==> src/rtl/alu_cmd_pkg.sv <==
// Shared definitions for the ALU command sequencer: datapath width,
// command encodings, controller states and ALU opcode constants.
package alu_cmd_pkg;

  // Datapath width; must match the 7-bit AND/ADD ALU beside the sequencer.
  localparam int WIDTH = 7;

  // Command opcodes as presented on cmd_op.
  typedef enum logic [1:0] {
    OP_LOAD  = 2'b00,
    OP_AND   = 2'b01,
    OP_ADD   = 2'b10,
    OP_CLEAR = 2'b11
  } cmd_op_e;

  // Controller states.
  typedef enum logic [1:0] {
    IDLE    = 2'b00,
    ISSUE   = 2'b01,
    CAPTURE = 2'b10,
    RESP    = 2'b11
  } state_e;

  // ALU opcode values driven on alu_op.
  localparam logic ALU_AND = 1'b0;
  localparam logic ALU_ADD = 1'b1;

  // True for commands that need a round trip through the ALU.
  function automatic logic is_alu_cmd(input logic [1:0] op);
    return (op == OP_AND) || (op == OP_ADD);
  endfunction

  // Maps an ALU command onto the ALU opcode (ADD has bit 1 set).
  function automatic logic alu_op_of(input logic [1:0] op);
    return op[1] ? ALU_ADD : ALU_AND;
  endfunction

endpackage

==> src/rtl/alu_cmd_sequencer.sv <==
// Accumulator command sequencer that acts as the initiator of an external
// combinational AND/ADD ALU. Commands arrive on a valid/ready port, ALU
// operands are registered, the result is captured into the accumulator and
// returned on a valid/ready response port.
//
// Build option: define ALU_CTRL_STICKY_CF_EN to make the carry flag sticky
// across AND/ADD commands (cleared only by LOAD, CLEAR or reset).
module alu_cmd_sequencer
  import alu_cmd_pkg::*;
#(
  parameter int WIDTH = alu_cmd_pkg::WIDTH
) (
  input  logic             clk,
  input  logic             rst,
  input  logic             cmd_valid,
  output logic             cmd_ready,
  input  logic [1:0]       cmd_op,
  input  logic [WIDTH-1:0] cmd_data,
  output logic [WIDTH-1:0] alu_a,
  output logic [WIDTH-1:0] alu_b,
  output logic             alu_op,
  input  logic [WIDTH-1:0] alu_res,
  input  logic             alu_gz,
  input  logic             alu_cf,
  output logic             rsp_valid,
  input  logic             rsp_ready,
  output logic [WIDTH-1:0] rsp_res,
  output logic             rsp_gz,
  output logic             rsp_cf
);

  state_e state;
  state_e state_nxt;

  logic [WIDTH-1:0] acc;
  logic             gz;
  logic             cf;

  logic accept;
  logic do_load;
  logic do_clear;
  logic do_issue;
  logic do_capture;

  // State register; reset drops any in-flight command back to IDLE.
  always_ff @(posedge clk) begin
    if (rst) begin
      state <= IDLE;
    end else begin
      state <= state_nxt;
    end
  end

  // Next-state logic: ALU commands take ISSUE and CAPTURE, LOAD/CLEAR go straight to RESP.
  always_comb begin
    state_nxt = state;
    unique case (state)
      IDLE: begin
        if (cmd_valid) begin
          state_nxt = is_alu_cmd(cmd_op) ? ISSUE : RESP;
        end
      end
      ISSUE:   state_nxt = CAPTURE;
      CAPTURE: state_nxt = RESP;
      RESP: begin
        if (rsp_ready) begin
          state_nxt = IDLE;
        end
      end
      default: state_nxt = IDLE;
    endcase
  end

  // Output and datapath-enable decode from the current state.
  always_comb begin
    cmd_ready  = 1'b0;
    rsp_valid  = 1'b0;
    accept     = 1'b0;
    do_load    = 1'b0;
    do_clear   = 1'b0;
    do_issue   = 1'b0;
    do_capture = 1'b0;
    unique case (state)
      IDLE: begin
        cmd_ready = 1'b1;
        accept    = cmd_valid;
        do_load   = cmd_valid && (cmd_op == OP_LOAD);
        do_clear  = cmd_valid && (cmd_op == OP_CLEAR);
        do_issue  = cmd_valid && is_alu_cmd(cmd_op);
      end
      ISSUE:   ;
      CAPTURE: do_capture = 1'b1;
      RESP:    rsp_valid = 1'b1;
      default: ;
    endcase
  end

  // ALU operand registers; they hold their last values between commands.
  always_ff @(posedge clk) begin
    if (rst) begin
      alu_a  <= '0;
      alu_b  <= '0;
      alu_op <= ALU_AND;
    end else if (do_issue) begin
      alu_a  <= acc;
      alu_b  <= cmd_data;
      alu_op <= alu_op_of(cmd_op);
    end
  end

  // Accumulator and flags; the ALU result is sampled only in CAPTURE.
  always_ff @(posedge clk) begin
    if (rst) begin
      acc <= '0;
      gz  <= 1'b0;
      cf  <= 1'b0;
    end else if (do_load) begin
      acc <= cmd_data;
      gz  <= (cmd_data != '0);
      cf  <= 1'b0;
    end else if (do_clear) begin
      acc <= '0;
      gz  <= 1'b0;
      cf  <= 1'b0;
    end else if (do_capture) begin
      acc <= alu_res;
      gz  <= alu_gz;
`ifdef ALU_CTRL_STICKY_CF_EN
      cf  <= cf | alu_cf;
`else
      cf  <= alu_cf;
`endif
    end
  end

  // The response is the accumulator state, stable for as long as RESP waits.
  always_comb begin
    rsp_res = acc;
    rsp_gz  = gz;
    rsp_cf  = cf;
  end

  logic unused_accept;
  assign unused_accept = accept;

endmodule

==> config.mk <==
export PLATFORM = ihp-sg13g2
export DESIGN_NAME = alu_cmd_sequencer
export DESIGN_NICKNAME = d
export VERILOG_FILES = /design/src/rtl/alu_cmd_pkg.sv /design/src/rtl/alu_cmd_sequencer.sv
export SDC_FILE = /design/constraint.sdc
export NUM_CORES = 1
export LEC_CHECK = 0
export BUFFER_PORTS_ARGS = -buffer_cell sg13g2_buf_2
export CAP_MARGIN = 20
export CORE_MARGIN = 18
export CORE_UTILIZATION = 40
export CTS_BUF_LIST = sg13g2_buf_8
export DETAILED_ROUTE_END_ITERATION = 10
export PLACE_DENSITY = 0.65
export SYNTH_ARGS = -nofsm -noshare
export SYNTH_HDL_FRONTEND = slang
export SYNTH_SLANG_ARGS = --single-unit
==> constraint.sdc <==
create_clock -name clk -period 1.2 [get_ports clk]
set_input_delay 0.24 -clock clk [delete_from_list [all_inputs] [get_ports clk]]
set_output_delay 0.24 -clock clk [all_outputs]
set_load 0.005 [all_outputs]
# Word level (Yosys, flattened, before mapping)
# Index checks and enable logic that the tools add are counted.
# op_classes
eq_ne	8
n_mux	17
reduce_logical	10
# op_table
operator	count
$mux 7	3
$mux 1	10
$eq 2x2->1 const B	4
$pmux 2 s4	1
$reduce_bool 7->1	1
$mux 2	3
$eq 2x1->1 const B	2
$logic_not 2->1	2
$ne 2x2->1 const B	2
$logic_and 1x1->1	3
$reduce_bool 3->1	1
$reduce_or 3->1	1
$reduce_and 2->1	1
$logic_or 1x1->1	1
# totals
inputBits	22
reg_bits	26

# Longest topological paths before layout
# Gate-level depths: netlist of the first run.
# depth
depth_word	5
mapped_depth	6
ltp_nobuf	4

# Worst setup path after synthesis of the first run
# No wires, ideal clock.
# synth_path
path_kind	input to register
startpoint	input port cmd_op[1]
endpoint	register alu_a[4]
required_ps	1074
n_path_buf	1
path_stages	5
setup_ps	126
path_slack_ps	274
arrival_time_ps	800
cell_sequence	xnor2_1 > nor3_2 > buf_8 > nand2_2 > a21oi_1
# synth_between
elab_chain_len	4
# synth_rtl
element	line	source
from (decl)	alu_cmd_sequencer.sv:17	input logic [1:0] cmd_op,
$eq 2x1->1 / $eq 2x2->1 (equally long branches)	alu_cmd_pkg.sv:30	return (op == OP_AND) || (op == OP_ADD);
$logic_or 1x1->1 (*)	alu_cmd_pkg.sv:30	
$logic_and 1x1->1 (*)	alu_cmd_sequencer.sv:89	do_issue = cmd_valid && is_alu_cmd(cmd_op);
$mux 1 (*)	alu_cmd_sequencer.sv:83	unique case (state)
to (signal assigned)	alu_cmd_sequencer.sv:101	alu_a <= '0;
to (signal assigned)	alu_cmd_sequencer.sv:105	alu_a <= acc;
to (decl)	alu_cmd_sequencer.sv:19	output logic [WIDTH-1:0] alu_a,
# Mark *: on every way between the ends. The rest lies on a longest branch, timed or not.
# A chain may end at the register's enable or synchronous reset.

# Final worst setup path of the first run
# layout_path
startpoint	input port cmd_op[1]
endpoint	register acc[5], in the netlist rsp_res[5]
# layout_between
elab_chain_len	5
# layout_rtl
element	line	source
$eq 2x2->1	alu_cmd_sequencer.sv:88	do_clear = cmd_valid && (cmd_op == OP_CLEAR);
$logic_and 1x1->1	alu_cmd_sequencer.sv:88	
$mux 1	alu_cmd_sequencer.sv:83	
$mux 7	alu_cmd_sequencer.sv:121	end else if (do_clear) begin
$mux 7	alu_cmd_sequencer.sv:117	end else if (do_load) begin
to (signal assigned)	alu_cmd_sequencer.sv:118	acc <= cmd_data;
to (signal assigned)	alu_cmd_sequencer.sv:126	acc <= alu_res;
to (decl)	alu_cmd_sequencer.sv:35	logic [WIDTH-1:0] acc;
# Several ways; a longest one is shown, not always the timed one.

==> impl_metrics.toml, run 1 <==
[clock_network]
postCtsSetupBuffers = 0
cts_tree = "done"
ctsResizeCount = 0
cts.sinks = 26
hold_buffers = 0
clk_latency_ps = 140
clkTransAtPathRegs_ps = 30
ctsHtreeMaxLevel = 2
cts_root_buf = "buf_8"
clockBufferDepth = 2
cts_made_buffers = 5

[critical_path]
worstPathArrival_ps = 1050
endpoint_kind = "register"
critPathKind = "input port to register"
r2r-start = "state[1]"
crit_fanout = 8
crit_required_ps = 1220
r2r_slack_ps = 190
crit_path_start_kind = "input port"
worstRegToRegCells = 5
rr_endpoint = "rsp_res[5]"

[sta]
report.final.slew_viol_count = 0
final-setup-viol-count = 0
rsz0062_at_grt = "no"
fin_tns_setup_ps = 0
tightest_slew_ps = 327.7
relSlewSlack = 0.8693
finalHoldViolCount = 0
hold_ws_ps = 287.1
drv_fanout = 0
fmax_ghz = 0.9708
period_share = 0.8584
min_period_ps = 1030
clock_skew_ps = 3.962

[placed_design]
place.gp.congestion = 0.4777
port_buffers = 47
place_hpwl_mm = 4.314

[synth]
yosysUniqueCellTypes = 22
synth_top_cell_by_area = "dfrbpq_1"
syn_area_um2 = 2428
synth_seq_cells = 26
syn_area_per_cell_um2 = 17.34
synthCells = 140
seq_area_frac_synth = 0.5247
yosysTopAreaCellShare = 0.5247
yosysWarnings = 1
synthTopCellsByArea = "dfrbpq_1 (52%), a221oi_1 (11%), nand2_1 (6.6%)"

[cells_and_area]
drive_above_1_share = 0.3009
fillers = 344
synthToLayoutAreaGrowth_pct = 30.72
seq_area_um2 = 1274
utilization = 0.5432
multi_input_area_um2 = 988.9
insertedDiodeCount = 0
fin_nets = 248

[detailed_routing]
drc = 0
dr.pass1.iters = 4
wire_per_inst_um = 23.06
drt-total-wl_mm = 5.211
ant_nets = 0
viasPerCell = 5.385
vias = 1217
drt_iter0_markers = 160

[power_and_ir_drop]
seq_power_share = 0.620
combinationalPowerShare = 0.129
internal_power_w = 0.001687
power_per_cell_area_nw_per_um2 = 652.2
power_leakage_nw = 180.5
clockPowerShare = 0.251
p_sw_frac = 0.1847
p_sw_w = 0.0003823
ir_worst_vdd_mv = 3.825

[worst_hold_path]
hp-class = "input port to register"
hold_path_end = "rsp_res[3]"
worstHoldStart = "rst"
hold-path-cell-count = 2

[flow_run]
drv_cap = 0

[floorplan]
num_rows = 20
die_h_um = 113.9
core_area_um2 = 5842
num_tap_cells = 0
die_w_um = 113.9
io_pins = 48
die-area_um2 = 12970
start_util = 0.4155

[grt]
grt_usage = 0.05785
overflow = 0
grt_pass1_wl_mm = 8.128
grt_pass1_vias = 1228
grt_max_degree = 9
antenna_found_initial = 0

[run_status]
status = "completed"
## power groups by stage
stage / logic, W / registers (W) / clock network, W
2_1_floorplan: 0.000160 / 0.00129 / 0
3_3_place_gp: 0.000260 / 0.00129 / 0
3_5_place_dp: 0.000267 / 0.00130 / 0
4_1_cts: 0.000268 / 0.00128 / 0.000535
5_1_grt: 0.000298 / 0.00129 / 0.000572
6_report: 0.000267 / 0.00128 / 0.000520
## cell type report
type / instances / share of cell area
Multi-Input combinational cell: 98 / 0.3116
Sequential cell: 26 / 0.4014
Clock buffer: 5 / 0.03716
Tie cell: 26 / 0.05946
Timing Repair Buffer: 66 / 0.1818
Clock inverter: 2 / 0.003431
Inverter: 3 / 0.005146
## cell families after synthesis
| family | share of synthesized area |
|---|---|
| simple gates | 0.2302 |
| compound gates | 0.1712 |
| flops | 0.5247 |
| buf+inv | 0.06502 |
| xor+xnor | 0.005979 |
| other cells | 0.002990 |
## stage by stage
step           total power (W)  std cells  setup slack (ps)  instance area [µm²]
2_1_floorplan         0.001448        165             273.5                 2609
3_3_place_gp          0.001552        219             82.44                 3045
3_5_place_dp          0.001562        219             39.12                 3045
4_1_cts               0.002088        226             167.4                 3173
5_1_grt               0.002159        226             74.79                 3173
6_report              0.002070        226             169.9                 3173
## registers in the layout (all words and copies together) (netlist names)
signal and count:
rsp_cf 1, rsp_res 7, state 2, alu_a 7
alu_op 1, rsp_gz 1, alu_b 7
## synth_stat cells
| master | n |
|---|---|
| nor2_1 | 4 |
| nand2_1 | 22 |
| inv_1 | 3 |
| nor3_1 | 9 |
| nor2b_1 | 1 |
| and2_1 | 1 |
| nand2b_1 | 9 |
| o21ai_1 | 2 |
| tiehi | 1 |
| nor4_2 | 1 |
| nand2_2 | 10 |
| xnor2_1 | 1 |
| nor3_2 | 1 |
| or3_1 | 1 |
| buf_8 | 3 |
| nor4_1 | 1 |
| dfrbpq_1 | 26 |
| buf_1 | 6 |
| nand3_1 | 2 |
| a21oi_1 | 15 |
| buf_2 | 3 |
| a221oi_1 | 18 |
## worst max path at each step
stage,startpoint,endpoint,slack [ps],cells past startpoint
finish,cmd_op[1],rsp_res[5],170,6
global route,cmd_op[1],rsp_res[4],70,6
detailed placement,cmd_op[1],rsp_res[5],40,6
CTS,state[1],rsp_valid,170,4
global placement,cmd_op[1],rsp_res[2],80,6
floorplan,cmd_op[1],alu_a[4],270,5
## layer usage
metal,up-vias,global-route usage,routed length [µm]
Metal1,671,-,-
Metal2,513,0.1573,3017
Metal3,33,0.08222,1988
Metal4,0,0.001124,205
Metal5,-,0,0
## worst max-delay path: stages
cell and delay (ps):
buf_2 70, xnor2_1 250, nand3_1 130, buf_2 130, a221oi_1 150, nor3_1 70
## layout by cell type (no fill, tap or decap), drive strengths merged
| cell type | n |
|---|---|
| xnor2 | 1 |
| nand2 | 32 |
| dfrbpq | 26 |
| nor3 | 10 |
| a21oi | 15 |
| nand3 | 2 |
| and2 | 1 |
| o21ai | 2 |
| nand2b | 9 |
| a221oi | 18 |
| inv | 5 |
| nor2 | 4 |
| buf | 71 |
| nor4 | 2 |
| tiehi | 26 |
| nor2b | 1 |
| or3 | 1 |
Note: power is estimated with default switching activity, not from simulation.
==> inputs of run 2 (changes only) <==
- ABC_AREA: not set -> 1
==> run 2 against run 1 <==
Worst hold slack got worse by 30 ps. Combinational power rose by 27%. Flip-flop and latch count did not move. Die area rose by 1.8%. Core utilization rose by 0.65 points. Critical path type is now register to register.
==> impl_metrics.toml, run 2 <==
[power_and_ir_drop]
p_sw_w = 0.0004288
seq_power_share = 0.605
p_sw_frac = 0.1947
power_per_cell_area_nw_per_um2 = 677.2
clockPowerShare = 0.240
power_leakage_nw = 176.8
internal_power_w = 0.001773
combinationalPowerShare = 0.154
ir_worst_vdd_mv = 4.176

[clock_network]
cts_made_buffers = 5
cts_tree = "done"
postCtsSetupBuffers = 0
cts.sinks = 26
ctsResizeCount = 0
ctsHtreeMaxLevel = 2
clockBufferDepth = 2
clkTransAtPathRegs_ps = 30
hold_buffers = 0
cts_root_buf = "buf_8"
clk_latency_ps = 150

[critical_path]
crit_path_start_kind = "register"
slowest_stage = "dfrbpq_1"
crit_path_cell_trace = "nor2_1 -> nand2_1 -> nor2_2 -> buf_1 -> nor2_1 -> nor3_1"
critPathMaxStageDelay_ps = 220
critPathKind = "register to register"
crit_required_ps = 1200
worstPathArrival_ps = 1050
crit_fanout = 8
crit_path_frequent_cell = "nor2_1"
endpoint_kind = "register"
path_delay_family = "simple AND/OR/NAND/NOR gates"
path_buf_inv = 1

[cells_and_area]
fin_nets = 282
synthToLayoutAreaGrowth_pct = 30.52
fillers = 372
layout_commonest_cell = "buf_2"
utilization = 0.5497
fin_cells = 260
insertedDiodeCount = 0
layout_common_cells = "buf_2 (49), nor2_1 (43), nand2_1 (27)"
drive_above_1_share = 0.2346

[grt]
antenna_found_initial = 0
grt_pass1_vias = 1356
grt_max_degree = 9
overflow = 0
grt_pass1_wl_mm = 7.920
grt_usage = 0.05588

[floorplan]
die_h_um = 114.9
io_pins = 48
start_util = 0.4212
num_rows = 20
num_tap_cells = 0
core_area_um2 = 5915
die-area_um2 = 13210
die_w_um = 114.9

[detailed_routing]
dr.pass1.iters = 4
ant_nets = 0
drt-total-wl_mm = 4.997
drt_iter0_markers = 87
metal2Wirelength_mm = 2.881
viasPerCell = 4.738
metal4_length_um = 50
drc = 0
vias = 1232
wl_metal3_mm = 2.065
wire_per_inst_um = 19.22

[synth]
synth_top_flop_cell = "dfrbpq_1"
seq_area_frac_synth = 0.5113
yosysWarnings = 1
synthCells = 175
syn_area_per_cell_um2 = 14.24
yosysTopAreaCellShare = 0.5113
synth_most_common_cell = "nor2_1"
synthTopCellsByArea = "dfrbpq_1 (51%), nor2_1 (13%), nand2_1 (7.9%)"
netlist_top_cells_count = "nor2_1 (43), nand2_1 (27), dfrbpq_1 (26)"
synth_top_cell_by_area = "dfrbpq_1"
yosysUniqueCellTypes = 20
syn_area_um2 = 2491
synth_seq_cells = 26

[sta]
report.final.slew_viol_count = 0
period_share = 0.8699
relSlewSlack = 0.9317
fmax_ghz = 0.9579
rsz0062_at_grt = "no"
clock_skew_ps = 2.451
min_period_ps = 1044
fin_tns_setup_ps = 0
finalHoldViolCount = 0
drv_fanout = 0
final-setup-viol-count = 0
tightest_slew_ps = 171.2

[placed_design]
place_hpwl_mm = 4.095
place.gp.congestion = 0.4823
dp_cells = 253
port_buffers = 47

[run_status]
status = "completed"

[flow_run]
drv_cap = 0

[worst_hold_path]
hp-class = "input port to register"
[run 2: cell types whose count changed after synthesis, sizes merged]
cell,previous run,this run
a221oi,18,0
and2,1,0
a21oi,15,3
buf,12,6
nor2,4,44
nand3,2,15
or3,1,0
nor2b,1,7
nand2,32,28
nor4,2,1
inv,3,15
nor3,10,16
nand2b,9,10
[run 2: metal layers]
layer,vias up,GRT usage,share of wire
Metal1,716,-,-
Metal2,504,0.1400,0.58
Metal3,12,0.08943,0.41
Metal4,0,0,0.010
Metal5,-,0,0
[run 2: area by class of cell]
class	count	area, µm²	area share
Inverter	15	85.28	0.02623
Multi-Input combinational cell	127	1043	0.3209
Clock buffer	5	117.9	0.03627
Tie cell	26	188.7	0.05804
Sequential cell	26	1274	0.3917
Clock inverter	2	10.89	0.003348
Timing Repair Buffer	59	531.6	0.1635
[run 2: power groups by stage]
stage,combinational (W),sequential [W],clock [W]
after floorplan,0.000203,0.00134,0
after global placement,0.000340,0.00134,0
after detailed placement,0.000343,0.00134,0
after CTS,0.000345,0.00133,0.000543
after global routing,0.000389,0.00134,0.000575
final,0.000340,0.00133,0.000529
[run 2: stage by stage]
stage	total power (W)	setup WS (ps)	cell area, µm²	hold slack, ps
6_report	0.002202	156.1	3251	257.3
2_1_floorplan	0.001543	258.2	2673	297.6
3_5_place_dp	0.001688	138.2	3123	305.6
5_1_grt	0.002304	49.72	3251	262.4
4_1_cts	0.002221	162.6	3251	262.9
3_3_place_gp	0.001684	159.1	3123	299.6
[run 2: final timing paths]
check	start	end	slack, ps	cells after the start
hold reg to reg	alu_b[0]	alu_b[0]	310	2
hold / removal	rst	state[0]	260	2
setup reg to reg	state[1]	alu_b[6]	160	6
setup / recovery	state[1]	alu_b[6]	160	6
[run 2: cell families (layout without fill, tap and decap cells)]
| kind of cell | count (synthesis) | in the layout | share of synthesized area |
|---|---|---|---|
| buffers and inverters | 21 | 81 | 0.06701 |
| other | 1 | 26 | 0.002913 |
| AO/OA/AOI/OAI | 5 | 5 | 0.01821 |
| AND/OR/NAND/NOR | 121 | 121 | 0.3948 |
| flip-flops | 26 | 26 | 0.5113 |
| XOR/XNOR | 1 | 1 | 0.005827 |
==> inputs of run 3 (changes only) <==
==> constraint.sdc (replaced) <==
create_clock -name clk -period 1.2 [get_ports clk]
set_input_delay 0 -clock clk [delete_from_list [all_inputs] [get_ports clk]]
set_output_delay 0 -clock clk [all_outputs]
set_load 0.005 [all_outputs]
==> run 3 against run 2 <==
Clock skew is essentially flat. Critical endpoint is now alu_op. Largest cell class unchanged. Maximum frequency shrank 1.5%. Combinational power shrank 1%. Total power shrank 0.51%. Critical path type unchanged. First-iteration DRC count shrank 48%.
==> impl_metrics.toml, run 3 (same netlist as run 2, synthesis figures left out) <==
[cells_and_area]
insertedDiodeCount = 0
postLayoutCellArea_um2 = 3228
drive_above_1_share = 0.2239
layout_commonest_cell = "buf_2"
layout_common_cells = "buf_2 (48), nor2_1 (43), nand2_1 (27)"
fin_nets = 281
synthToLayoutAreaGrowth_pct = 29.57

[sta]
drv_fanout = 0
relSlewSlack = 0.8803
final-setup-viol-count = 0
finalHoldViolCount = 0
clock_skew_ps = 2.716
rsz0062_at_grt = "no"
fin_tns_setup_ps = 0
hold_ws_ps = 24.76
fmax_ghz = 0.9436
report.final.slew_viol_count = 0
min_period_ps = 1060
period_share = 0.8832
tightest_slew_ps = 300.1

[flow_run]
drv_cap = 0

[placed_design]
place_hpwl_mm = 3.998
post_dp_cell_area_um2 = 3092
port_buffers = 47
place.gp.congestion = 0.4822

[detailed_routing]
wl_metal3_mm = 2.052
drt-total-wl_mm = 4.909
drc = 0
drt_iter0_markers = 45
metal2Wirelength_mm = 2.802
metal4_length_um = 55
viasPerCell = 4.683
vias = 1213
dr.pass1.iters = 4
wire_per_inst_um = 18.95
ant_nets = 0

[floorplan]
die_h_um = 114.9
die_w_um = 114.9
die-area_um2 = 13210
num_rows = 20
core_area_um2 = 5915
num_tap_cells = 0
io_pins = 48
start_util = 0.4212

[power_and_ir_drop]
power_per_cell_area_nw_per_um2 = 678.6
power_leakage_nw = 178.2
ir_worst_vdd_mv = 7.458

[clock_network]
clkTransAtPathRegs_ps = 30
clk_latency_ps = 140
cts_tree = "done"
cts_made_buffers = 5
ctsHtreeMaxLevel = 2
cts.sinks = 26
cts_root_buf = "buf_8"
clockBufferDepth = 2
hold_buffers = 0
ctsResizeCount = 0

[critical_path]
endpoint_kind = "register"
crit_required_ps = 1230
worstPathArrival_ps = 1090
crit_path_start_kind = "register"
crit_fanout = 8
critPathKind = "register to register"

[grt]
antenna_found_initial = 0
overflow = 0
grt_max_degree = 9
grt_pass1_wl_mm = 7.696
grt_usage = 0.05461
grt_pass1_vias = 1276

[worst_hold_path]
hp-class = "input port to register"

[run_status]
status = "completed"
run 3: final cells by class:
class                      count  area (µm²)
fill                         374        2687
tie                           26       188.7
multi-input combinational    127        1043
clock buffer                   5       117.9
clock inverter                 2       10.89
inverter                      15       85.28
sequential                    26        1274
timing repair buffer          58       508.0
run 3: what timing repair did:
action,4_1_cts,5_1_grt
endpoints found under the setup margin,0,2
hold endpoints to repair,0,0
setup buffers,0,1
run 3: layer usage:
layer   up-vias  global-route usage  share of wire
Metal2      491              0.1407           0.57
Metal5        -                   0              0
Metal4        0                   0          0.011
Metal3        8             0.08436           0.42
Metal1      714                   -              -
run 3: worst paths after layout:
kind / startpoint / to / slack [ps] / depth (start not counted)
worst max-delay path: state[1] / alu_op / 140 / 7
worst min-delay path: rst / state[0] / 20 / 2
worst max register to register: state[1] / alu_op / 140 / 7
worst min register to register: alu_a[2] / alu_a[2] / 310 / 2
run 3: report_power, final:
part | switching [W] | internal, W
combinational | 0.000176 | 0.000160
sequential | 0.0000352 | 0.00130
clock | 0.000211 | 0.000313
run 3: critical path, cell delays in order, from the launching register on:
cell and delay (ps):
dfrbpq_1 220, nor2_1 130, nand2_1 90, nor2_2 130
inv_2 100, buf_2 140, nor2_1 80, nor3_1 50
run 3: metrics by stage:
step | utilization | setup slack (ps) | instances | total power (W)
after floorplan | - | 282.8 | 200 | 0.001543
after global placement | 0.5227 | 161.8 | 251 | 0.001679
after detailed placement | 0.5227 | 137.3 | 251 | 0.001681
after CTS | 0.5445 | 126.5 | 258 | 0.002214
after global routing | 0.5457 | 22.97 | 259 | 0.002299
final | 0.5457 | 140.2 | 259 | 0.002190
